[src/rtl/cache_pkg.sv]
// Shared types and constants for the cache port arbiter: FSM states, master IDs, default widths.
package cache_pkg;

  localparam int unsigned DefBits        = 32;
  localparam int unsigned DefAddressBits = 28;

  localparam logic M0 = 1'b0;
  localparam logic M1 = 1'b1;

  typedef enum logic [1:0] {
    StIdle,
    StRd0,
    StRd1,
    StWr1
  } state_e;

endpackage

[src/rtl/rr_arb2.sv]
// Two-way round-robin arbiter; remembers the last granted master and favours the other on conflict.
module rr_arb2
  import cache_pkg::*;
(
  input  logic       clk_i,
  input  logic       rst_i,
  input  logic [1:0] req_i,
  input  logic       update_i,
  output logic       gnt_valid_o,
  output logic       gnt_id_o
);

  logic last_q, last_d;

  always_comb begin
    gnt_valid_o = |req_i;
    if (&req_i) begin
      gnt_id_o = ~last_q;
    end else begin
      gnt_id_o = req_i[1] ? M1 : M0;
    end
    last_d = (update_i && gnt_valid_o) ? gnt_id_o : last_q;
  end

  // Reset to M1 so that M0 wins the first conflict.
  always_ff @(posedge clk_i) begin
    if (rst_i) begin
      last_q <= M1;
    end else begin
      last_q <= last_d;
    end
  end

endmodule

[src/rtl/cache_port_arbiter.sv]
// Arbitrates an instruction-fetch read master (M0) and a read/write data master (M1) onto one
// cache CPU port. One transaction at a time; request fields are latched on grant.
module cache_port_arbiter
  import cache_pkg::*;
#(
  parameter int unsigned BITS         = DefBits,
  parameter int unsigned ADDRESS_BITS = DefAddressBits
) (
  input  logic                    CLK,
  input  logic                    RSTb,
  // M0: instruction fetch
  input  logic [ADDRESS_BITS-1:0] m0_addr,
  input  logic                    m0_rd_req,
  output logic                    m0_rd_valid,
  output logic [BITS-1:0]         m0_data_out,
  // M1: data port
  input  logic [ADDRESS_BITS-1:0] m1_addr,
  input  logic [BITS-1:0]         m1_data_in,
  input  logic [3:0]              m1_wstrb,
  input  logic                    m1_wr_valid,
  output logic                    m1_wr_ready,
  input  logic                    m1_rd_req,
  output logic                    m1_rd_valid,
  output logic [BITS-1:0]         m1_data_out,
  // Cache CPU port
  output logic [ADDRESS_BITS-1:0] cpu_addr,
  output logic [BITS-1:0]         cpu_data_in,
  output logic [3:0]              cpu_wstrb,
  output logic                    cpu_wr_valid,
  input  logic                    cpu_wr_ready,
  output logic                    cpu_rd_ready,
  input  logic                    cpu_rd_valid,
  input  logic [BITS-1:0]         cpu_data_out,
  output logic                    busy
);

  state_e                  state_q, state_d;
  logic [ADDRESS_BITS-1:0] addr_q, addr_d;
  logic [BITS-1:0]         data_q, data_d;
  logic [3:0]              wstrb_q, wstrb_d;
  logic                    rd_ready_q, rd_ready_d;
  logic                    wr_valid_q, wr_valid_d;
  logic                    busy_q, busy_d;

  logic gnt_valid;
  logic gnt_id;

  rr_arb2 u_rr_arb2 (
    .clk_i       (CLK),
    .rst_i       (RSTb),
    .req_i       ({m1_wr_valid | m1_rd_req, m0_rd_req}),
    .update_i    (state_q == StIdle),
    .gnt_valid_o (gnt_valid),
    .gnt_id_o    (gnt_id)
  );

  always_comb begin
    state_d = state_q;
    addr_d  = addr_q;
    data_d  = data_q;
    wstrb_d = wstrb_q;
    unique case (state_q)
      StIdle: begin
        if (gnt_valid) begin
          if (gnt_id == M0) begin
            state_d = StRd0;
            addr_d  = m0_addr;
            data_d  = '0;
            wstrb_d = '0;
          end else if (m1_wr_valid) begin
            // Writes go ahead of a simultaneous M1 read.
            state_d = StWr1;
            addr_d  = m1_addr;
            data_d  = m1_data_in;
            wstrb_d = m1_wstrb;
          end else begin
            state_d = StRd1;
            addr_d  = m1_addr;
            data_d  = '0;
            wstrb_d = '0;
          end
        end
      end
      StRd0, StRd1: begin
        if (cpu_rd_valid) begin
          state_d = StIdle;
        end
      end
      StWr1: begin
        if (cpu_wr_ready) begin
          state_d = StIdle;
        end
      end
      default: state_d = StIdle;
    endcase
    rd_ready_d = (state_d == StRd0) || (state_d == StRd1);
    wr_valid_d = (state_d == StWr1);
    busy_d     = (state_d != StIdle);
  end

  always_ff @(posedge CLK) begin
    if (RSTb) begin
      state_q    <= StIdle;
      addr_q     <= '0;
      data_q     <= '0;
      wstrb_q    <= '0;
      rd_ready_q <= 1'b0;
      wr_valid_q <= 1'b0;
      busy_q     <= 1'b0;
    end else begin
      state_q    <= state_d;
      addr_q     <= addr_d;
      data_q     <= data_d;
      wstrb_q    <= wstrb_d;
      rd_ready_q <= rd_ready_d;
      wr_valid_q <= wr_valid_d;
      busy_q     <= busy_d;
    end
  end

  // Response pulses are decoded from the registered state, so a late cache response in IDLE is dropped.
  assign m0_rd_valid  = (state_q == StRd0) && cpu_rd_valid;
  assign m1_rd_valid  = (state_q == StRd1) && cpu_rd_valid;
  assign m1_wr_ready  = (state_q == StWr1) && cpu_wr_ready;
  assign m0_data_out  = cpu_data_out;
  assign m1_data_out  = cpu_data_out;

  assign cpu_addr     = addr_q;
  assign cpu_data_in  = data_q;
  assign cpu_wstrb    = wstrb_q;
  assign cpu_rd_ready = rd_ready_q;
  assign cpu_wr_valid = wr_valid_q;
  assign busy         = busy_q;

endmodule

[config.mk]
export PLATFORM = asap7
export DESIGN_NAME = cache_port_arbiter
export DESIGN_NICKNAME = d
export VERILOG_FILES = /design/src/rtl/cache_pkg.sv /design/src/rtl/rr_arb2.sv /design/src/rtl/cache_port_arbiter.sv
export SDC_FILE = /design/constraint.sdc
export NUM_CORES = 1
export LEC_CHECK = 0
export BUFFER_PORTS_ARGS = -buffer_cell BUFx4_ASAP7_75t_R
export CAP_MARGIN = 10
export CORE_AREA = 1 1 12.3 12.5
export CORNER = BC
export CTS_CLUSTER_SIZE = 40
export DETAILED_ROUTE_END_ITERATION = 7
export DIE_AREA = 0 0 13.3 13.5
export PLACE_DENSITY = 0.81
export SYNTH_ARGS = -nofsm -noshare
export SYNTH_HDL_FRONTEND = slang
export SYNTH_SLANG_ARGS = --single-unit
[constraint.sdc]
# times in ps, capacitances in fF
create_clock -name CLK -period 230 [get_ports CLK]
set_clock_uncertainty 5 [all_clocks]
set_input_delay 57.5 -clock CLK [delete_from_list [all_inputs] [get_ports CLK]]
set_output_delay 57.5 -clock CLK [all_outputs]
set_load 5 [all_outputs]
==> results_dict.tcl, run 1 <==
set metrics [dict create \
    ys_types 25 \
    vias 4390 \
    hold_viol 0 \
    cts_tree "done" \
    cts_num_sinks 70 \
    syn_nets 627 \
    ir_drop_uv 11600 \
    min-delay-path-class "primary input to register" \
    dr_wl_m4_um 193 \
    synth_area_um2 56.9 \
    drc 0 \
    slew_headroom_pct 77.7 \
    drt-pass1-iter-count 4 \
    antennaDiodeCount 0 \
    worst_setup_path_end_kind "output pin" \
    fin_crit_ps 224 \
    hpwl_um 1010 \
    io_pins 265 \
    grt-ovfl-total 0 \
    grt_setup_unrepaired "false" \
    drv_slew 0 \
    clockBufferDepth 2 \
    hold_buffers 0 \
    setup_tns_ps 0 \
    die_height_um 13.5 \
    wl_per_cell_um 1.95 \
    detail_route.vias_per_cell 6.52 \
    wl_m2_um 472 \
    arrival_ps 161 \
    fmax_mhz 4470 \
    cts_max_level 3 \
    finalCritPeriodShare_pct 97.2 \
    multiInputGateArea_um2 24.7 \
    floorplan.initialDensity_pct 44.7 \
    r2r_slack_ps 51 \
    m3_length_um 530 \
    clkTransAtPathRegs_ps 19 \
    status "finished clean" \
    cts_root_buf "BUFx4" \
    yosys_warnings 1 \
    syn_avg_cell_area_um2 0.115 \
    grt_pass1_wl_um 2050 \
    first_global_vias 4263 \
    antenna_left 0 \
    power_density_mw_per_mm2 21200 \
    drive_gt1_share_pct 57.7 \
    utilization_pct 56.3 \
    routed_wl_um 1310 \
    final-seq-area_um2 20.4 \
    grt_usage_pct 8.89 \
    grt_max_degree 66 \
    clk_latency_ps 47 \
    area_delta_synth_final_pct 26.0 \
    die-area_um2 180 \
    rows 42 \
    p_leak_nw 47.8 \
    fill_cells 630 \
    tightest_slew_ps 71.2 \
    synthCells 496 \
    die_w_um 13.3 \
    layout_commonest_cell "BUFx4" \
    setup_viol 0 \
    path_class "register to output pin" \
    finalPower_w 0.00152 \
    core_um2 127 \
    synth-seq-cells 70 \
    layout_common_cells "177 x BUFx4, 75 x INVx1, 68 x DFFHQNx1" \
    cts_buffers 9 \
    drv_cap 0 \
    critPathRequiredTime_ps 168 \
    drt-initial-drc-count 98 \
    layout.nets 715 \
    start_kind "register" \
    critPathMaxFanout 8 \
    portBuffers 168 \
    ys_seq_area_share_pct 35.8 \
    gp_congestion 0.543 \
]
layout make-up:
class	instances	share of cell area [%]
clock inverters	5	0.650
clock buffers	11	2.05
well taps	84	3.41
multi-input cells	247	34.4
repair buffers	180	26.3
inverters	76	4.65
flip-flops and latches	70	28.5
metal layers:
layer,vias up,track usage (%),share of wire [%]
M1,1727,-,-
M2,2119,19.3,36
M3,361,15.0,40
M4,148,4.81,15
M5,35,4.78,8.2
M6,0,0.599,0.38
M7,-,0,0
worst paths after layout:
| kind | depth (start not counted) | start | to |
|---|---|---|---|
| min | 2 | RSTb | busy$_SDFF_PP0_ |
| max | 3 | state_q[1]$_SDFF_PP0_ | m1_wr_ready |
| max reg2reg | 5 | state_q[1]$_SDFF_PP0_ | cpu_data_in[24]$_SDFFE_PP0P_ |
| min reg2reg | 2 | cpu_addr[0]$_SDFFE_PP0P_ | cpu_addr[0]$_SDFFE_PP0P_ |
critical path, cell delays in order, from the launching register on:
cell,delay [ps]
DFFHQNx2,57
INVx1,15
AND3x1,19
BUFx4,21
where the power goes:
group	leakage [nW]	total, W	internal [W]	switching, W
clock	1.59	0.000366	0.000177	0.000189
combinational	34.8	0.000574	0.000293	0.000281
sequential	11.4	0.000580	0.000543	0.0000377
total	47.8	0.00152	0.00101	0.000507
logic make-up after synthesis:
family	synth area share, %
flip-flops	35.8
AND/OR/NAND/NOR	17.7
AO/OA/AOI/OAI	25.6
buffers and inverters	20.8
through the flow:
step / instances / hold WS [ps] / cell area, µm² / worst slack, ps
2_1_floorplan: 496 / 50.4 / 56.9 / 49.9
3_3_place_gp: 657 / 51.5 / 69.8 / 22.3
3_5_place_dp: 657 / 51.6 / 69.8 / 21.5
4_1_cts: 673 / 17.5 / 71.7 / 2.13
5_1_grt: 673 / 17.2 / 71.7 / 1.15
6_report: 673 / 18.7 / 71.7 / 6.46
registers in the layout, summed over array words and instances (netlist names):
register,cells
cpu_wr_valid,1
u_rr_arb2.last_q,1
cpu_addr,28
state_q,2
cpu_rd_ready,1
busy,1
cpu_data_in,32
cpu_wstrb,4
cells in the mapped netlist:
master	count	area share [%]
AOI211x1	1	0.31
INVx2	1	0.10
OR2x6	1	0.31
BUFx3	8	1.2
OAI21x1	2	0.41
OA21x2	39	7.0
BUFx6f	6	1.5
AO211x2	1	0.41
INVx1	75	5.8
AND2x4	1	0.26
AO221x1	2	0.51
OA31x2	1	0.38
NOR3x1	1	0.28
BUFx12f	1	0.46
AND3x1	38	5.8
BUFx4f	5	1.0
AND2x2	39	6.0
NOR2x1	3	0.46
AO21x1	28	4.3
BUFx5	1	0.20
NAND2x1	30	4.6
BUFx2	82	10
AOI21x1	1	0.20
OA211x2	59	12
DFFHQNx1	70	36
timing repair:
action / in CTS / in global routing
setup endpoints to repair: 0 / 3
gates resized for setup: 0 / 2
setup buffers: 0 / 0
(Power assumes the default switching activity.)
==> inputs of run 2 (changes only) <==
==> constraint.sdc (replaced) <==
# times in ps, capacitances in fF
create_clock -name CLK -period 220 [get_ports CLK]
set_clock_uncertainty 5 [all_clocks]
set_input_delay 55 -clock CLK [delete_from_list [all_inputs] [get_ports CLK]]
set_output_delay 55 -clock CLK [all_outputs]
set_load 5 [all_outputs]
==> run 2 against run 1 <==
Effect of this change: first-iteration DRC count down 32%; register-to-register slack worse by 35 ps; clock power up 24%; sequential cell count unchanged; setup slack better by 4.3 ps; core utilization up 0.43 points; non-clock buffer count up 4; count of clock-buffer cells in the layout up 3; final cell count up 0.59%; via count up 0.87%; final area up 0.77%.
==> results_dict.tcl, run 2 (synthesis results as in run 1) <==
set metrics [dict create \
    fin_crit_ps 209 \
    routed_wl_um 1270 \
    drt-initial-drc-count 67 \
    setup_tns_ps 0 \
    antennaDiodeCount 0 \
    drv_cap 0 \
    cts_buffers 9 \
    tightest_slew_ps 77.3 \
    grt_max_degree 50 \
    final-seq-area_um2 20.4 \
    multiInputGateArea_um2 24.7 \
    worst_setup_path_end_kind "output pin" \
    min-delay-path-class "primary input to register" \
    layout_commonest_cell "BUFx4" \
    grt_use_m2_pct 18.6 \
    die-area_um2 180 \
    switchingPower_w 0.000515 \
    portBuffers 168 \
    vias 4428 \
    internal-power_w 0.00114 \
    path_class "register to output pin" \
    status "finished clean" \
    die_height_um 13.5 \
    critPathRequiredTime_ps 160 \
    finalCritPeriodShare_pct 95.1 \
    slew_headroom_pct 75.8 \
    fill_cells 685 \
    p_leak_nw 48.5 \
    cts_max_level 3 \
    grt_pass1_wl_um 2000 \
    area_delta_synth_final_pct 27.0 \
    pwr-share-seq_pct 36.5 \
    power_density_mw_per_mm2 22900 \
    detail_route.vias_per_cell 6.54 \
    clockBufferDepth 2 \
    grt-ovfl-total 0 \
    use_m3_pct 14.5 \
    drive_gt1_share_pct 57.8 \
    die_w_um 13.3 \
    pre_cts_slack_ps 15.7 \
    combPwrFrac_pct 36.1 \
    fin_cells 677 \
    floorplan.initialDensity_pct 44.7 \
    grt_setup_unrepaired "false" \
    drc 0 \
    hold_viol 0 \
    grt_usage_pct 8.69 \
    arrival_ps 149 \
    start_kind "register" \
    place_inst 657 \
    first_global_vias 4177 \
    core_um2 127 \
    layout_common_cells "177 x BUFx4, 75 x INVx1, 69 x DFFHQNx1" \
    io_pins 265 \
    hpwl_um 990 \
    setup_viol 0 \
    use_m4_pct 5.58 \
    hold_buffers 0 \
    ir_drop_uv 12100 \
    busiest_layer "M2" \
    gp_congestion 0.541 \
    cts_num_sinks 70 \
    largest_reg_flops 32 \
    antenna_left 0 \
    drv_slew 0 \
    clkTransAtPathRegs_ps 18 \
    cts_root_buf "BUFx4" \
    worst_slack_ps 10.8 \
    drt-pass1-iter-count 3 \
    clkPwrFrac_pct 27.4 \
    critPathMaxFanout 4 \
    wl_per_cell_um 1.88 \
    rows 42 \
    clk_latency_ps 47 \
    fmax_mhz 4780 \
    switching_share_pct 31.1 \
    cts_tree "done" \
    layout.nets 719 \
]
==> run 2: critical path: stages, from the launching register on <==
cell      delay [ps]
DFFHQNx2          48
BUFx6f            16
AND3x1            16
BUFx4             21
==> run 2: worst paths after layout <==
| kind | slack, ps | end | startpoint | cells after the start |
|---|---|---|---|---|
| min | 17 | busy$_SDFF_PP0_ | RSTb | 2 |
| min reg2reg | 52 | cpu_addr[6]$_SDFFE_PP0P_ | cpu_addr[6]$_SDFFE_PP0P_ | 2 |
| max | 11 | m0_rd_valid | state_q[1]$_SDFF_PP0_ | 3 |
| max reg2reg | 17 | cpu_data_in[13]$_SDFFE_PP0P_ | state_q[1]$_SDFF_PP0_ | 7 |
==> run 2: power groups by stage <==
stage / logic (W) / clock network (W) / registers (W)
floorplan: 0.000500 / 0 / 0.000615
global placement: 0.000585 / 0 / 0.000623
detailed placement: 0.000590 / 0 / 0.000624
CTS: 0.000593 / 0.000459 / 0.000606
global route: 0.000621 / 0.000475 / 0.000607
finish: 0.000598 / 0.000454 / 0.000604
==> run 2: final cells by class <==
| cell class | instances | share of cell area [%] |
|---|---|---|
| clock buffers | 14 | 3.07 |
| inverters | 76 | 4.62 |
| repair buffers | 184 | 26.3 |
| clock inverters | 2 | 0.242 |
| multi-input cells | 247 | 34.1 |
| well taps | 84 | 3.39 |
| flip-flops and latches | 70 | 28.3 |
==> run 2: stage by stage <==
step           util (%)  hold slack [ps]  total power, W  cell area [µm²]
2_1_floorplan         -             50.4         0.00112             56.9
3_3_place_gp       54.6             51.6         0.00121             69.5
3_5_place_dp       54.6             51.4         0.00121             69.5
4_1_cts            56.5             15.4         0.00166             72.0
5_1_grt            56.8             13.2         0.00170             72.3
6_report           56.8             16.9         0.00166             72.3
==> run 2: routing by layer <==
metal | vias to the layer above | share of wire, % | wire length (µm)
M1 | 1735 | - | -
M2 | 2202 | 37 | 476
M3 | 303 | 41 | 520
M4 | 153 | 14 | 176
M5 | 35 | 7.2 | 92
M6 | 0 | 0.39 | 5
M7 | - | 0 | 0
==> run 2: what timing repair did <==
action | 4_1_cts | 5_1_grt
gates resized for setup | 1 | 0
setup buffers | 1 | 3
endpoints found under the setup margin | 3 | 2
pin swaps | 0 | 0
==> inputs of run 3 (changes only) <==
--- a/config.mk
+++ b/config.mk
@@ -5,14 +5,16 @@
 export SDC_FILE = /design/constraint.sdc
 export NUM_CORES = 1
 export LEC_CHECK = 0
+export ABC_CLOCK_PERIOD_IN_PS = 220
 export BUFFER_PORTS_ARGS = -buffer_cell BUFx4_ASAP7_75t_R
 export CAP_MARGIN = 10
-export CORE_AREA = 1 1 12.3 12.5
+export CORE_AREA = 1 1 12.2 12.4
 export CORNER = BC
+export CTS_BUF_LIST = BUFx8_ASAP7_75t_R
 export CTS_CLUSTER_SIZE = 40
 export DETAILED_ROUTE_END_ITERATION = 7
-export DIE_AREA = 0 0 13.3 13.5
-export PLACE_DENSITY = 0.81
+export DIE_AREA = 0 0 13.2 13.4
+export PLACE_DENSITY = 0.82
 export SYNTH_ARGS = -nofsm -noshare
 export SYNTH_HDL_FRONTEND = slang
 export SYNTH_SLANG_ARGS = --single-unit
==> run 3 against run 2 <==
Effect of this change: wire length fell by 1.9%; count of clock-buffer cells in the layout is 5 lower; register-to-register slack better by 23 ps.
==> results_dict.tcl, run 3 (synthesis results as in run 1) <==
set metrics [dict create \
    status "finished clean" \
    pwr-share-seq_pct 38.2 \
    switchingPower_w 0.000517 \
    cts_tree "done" \
    fin_hold_ws_ps 24.2 \
    switching_share_pct 32.4 \
    cts_setup_buffers 0 \
    antennaDiodeCount 0 \
    path_cells "INVx1 > AND3x1 > BUFx4" \
    first_global_vias 4300 \
    holdPathStages 2 \
    multiInputGateArea_um2 24.7 \
    arrival_ps 155 \
    area_delta_synth_final_pct 26.5 \
    gp_congestion 0.552 \
    hold_buffers 0 \
    tightest_slew_ps 97.4 \
    place_area_um2 70.0 \
    crit_buf_inv 2 \
    slowest_stage "DFFHQNx1" \
    final_area_um2 72.0 \
    power_density_mw_per_mm2 22100 \
    cts_resized 0 \
    fill_cells 649 \
    clkPwrFrac_pct 24.1 \
    min_from "RSTb" \
    grt_max_degree 40 \
    antenna_left 0 \
    cts_buffers 9 \
    grt_pass1_wl_um 1980 \
    routed_wl_um 1250 \
    utilization_pct 58.5 \
    drc 0 \
    io_pins 265 \
    drv_slew 0 \
    p_leak_nw 47.9 \
    layout_common_cells "168 x BUFx4, 76 x INVx1, 70 x DFFHQNx1" \
    finalCritPeriodShare_pct 97.6 \
    worst_setup_path_end_kind "output pin" \
    layout.nets 721 \
    hpwl_um 988 \
    max_stage_delay_ps 56 \
    final-seq-area_um2 20.4 \
    internal-power_w 0.00108 \
    rows 41 \
    hold_path_end "busy$_SDFF_PP0_" \
    critPathMaxFanout 8 \
    die_w_um 13.2 \
    cts_root_buf "BUFx8" \
    layout_commonest_cell "BUFx4" \
    drive_gt1_share_pct 57.6 \
    slew_headroom_pct 69.6 \
    reg2reg_to "cpu_addr[24]$_SDFFE_PP0P_" \
    wl_per_cell_um 1.84 \
    critPathRequiredTime_ps 160 \
    reg2reg_depth 6 \
    drv_cap 0 \
    combPwrFrac_pct 37.7 \
    portBuffers 168 \
    start_kind "register" \
    grt_usage_pct 8.59 \
    clkTransAtPathRegs_ps 12 \
    drt-initial-drc-count 56 \
    fin_crit_ps 215 \
    finalPower_w 0.00159 \
    largest_reg_flops 32 \
    core_um2 123 \
    grt-ovfl-total 0 \
    timing.rr.start "state_q[1]$_SDFF_PP0_" \
    die-area_um2 177 \
    cp_top_family "flip-flops" \
    grt_setup_unrepaired "false" \
    detail_route.vias_per_cell 6.45 \
    r2r_slack_ps 40 \
    setup_tns_ps 0 \
    hold_viol 0 \
    path_class "register to output pin" \
    clk_latency_ps 40 \
    cts_max_level 3 \
    clockBufferDepth 2 \
    cts_num_sinks 70 \
    setup_viol 0 \
    floorplan.initialDensity_pct 46.2 \
    vias 4364 \
    min-delay-path-class "primary input to register" \
    drt-pass1-iter-count 4 \
    fmax_mhz 4660 \
    ir_drop_uv 11000 \
    die_height_um 13.4 \
]
run 3: cell type report:
type                    count  share of cell area, %
repair buffers            186                   26.6
flip-flops and latches     70                   28.3
multi-input cells         247                   34.3
clock inverters             7                  0.688
inverters                  76                   4.64
well taps                  82                   3.32
clock buffers               9                   2.19
run 3: through the flow:
| stage | worst slack [ps] | instances |
|---|---|---|
| after detailed placement | 13.0 | 661 |
| after global routing | 1.09 | 677 |
| after global placement | 16.2 | 661 |
| after CTS | 5.40 | 677 |
| after floorplan | 42.4 | 496 |
| final | 5.32 | 677 |
run 3: worst max-delay path by stage:
stage	start	end	cells after the start	slack, ps
CTS	state_q[1]$_SDFF_PP0_	m1_wr_ready	3	5
finish	state_q[1]$_SDFF_PP0_	m1_wr_ready	3	5
global route	state_q[1]$_SDFF_PP0_	m1_wr_ready	3	1
global placement	m1_wr_valid	cpu_addr[24]$_SDFFE_PP0P_	7	16
detailed placement	m1_wr_valid	cpu_addr[25]$_SDFFE_PP0P_	7	13
floorplan	m1_rd_req	cpu_addr[10]$_SDFFE_PP0P_	6	42
run 3: power groups by stage:
stage	combinational, W	sequential, W	clock (W)
2_1_floorplan	0.000500	0.000615	0
3_3_place_gp	0.000598	0.000622	0
3_5_place_dp	0.000603	0.000622	0
4_1_cts	0.000604	0.000608	0.000391
5_1_grt	0.000625	0.000611	0.000405
6_report	0.000600	0.000608	0.000385
run 3: layer usage:
| layer | vias to the layer above | share of wire, % | wire length, µm | GRT usage (%) |
|---|---|---|---|---|
| M2 | 2121 | 38 | 477 | 18.9 |
| M5 | 44 | 7.5 | 94 | 4.40 |
| M6 | 0 | 0.56 | 7 | 0.665 |
| M7 | - | 0 | 0 | 0 |
| M1 | 1739 | - | - | - |
| M4 | 142 | 12 | 148 | 4.01 |
| M3 | 318 | 42 | 519 | 14.9 |
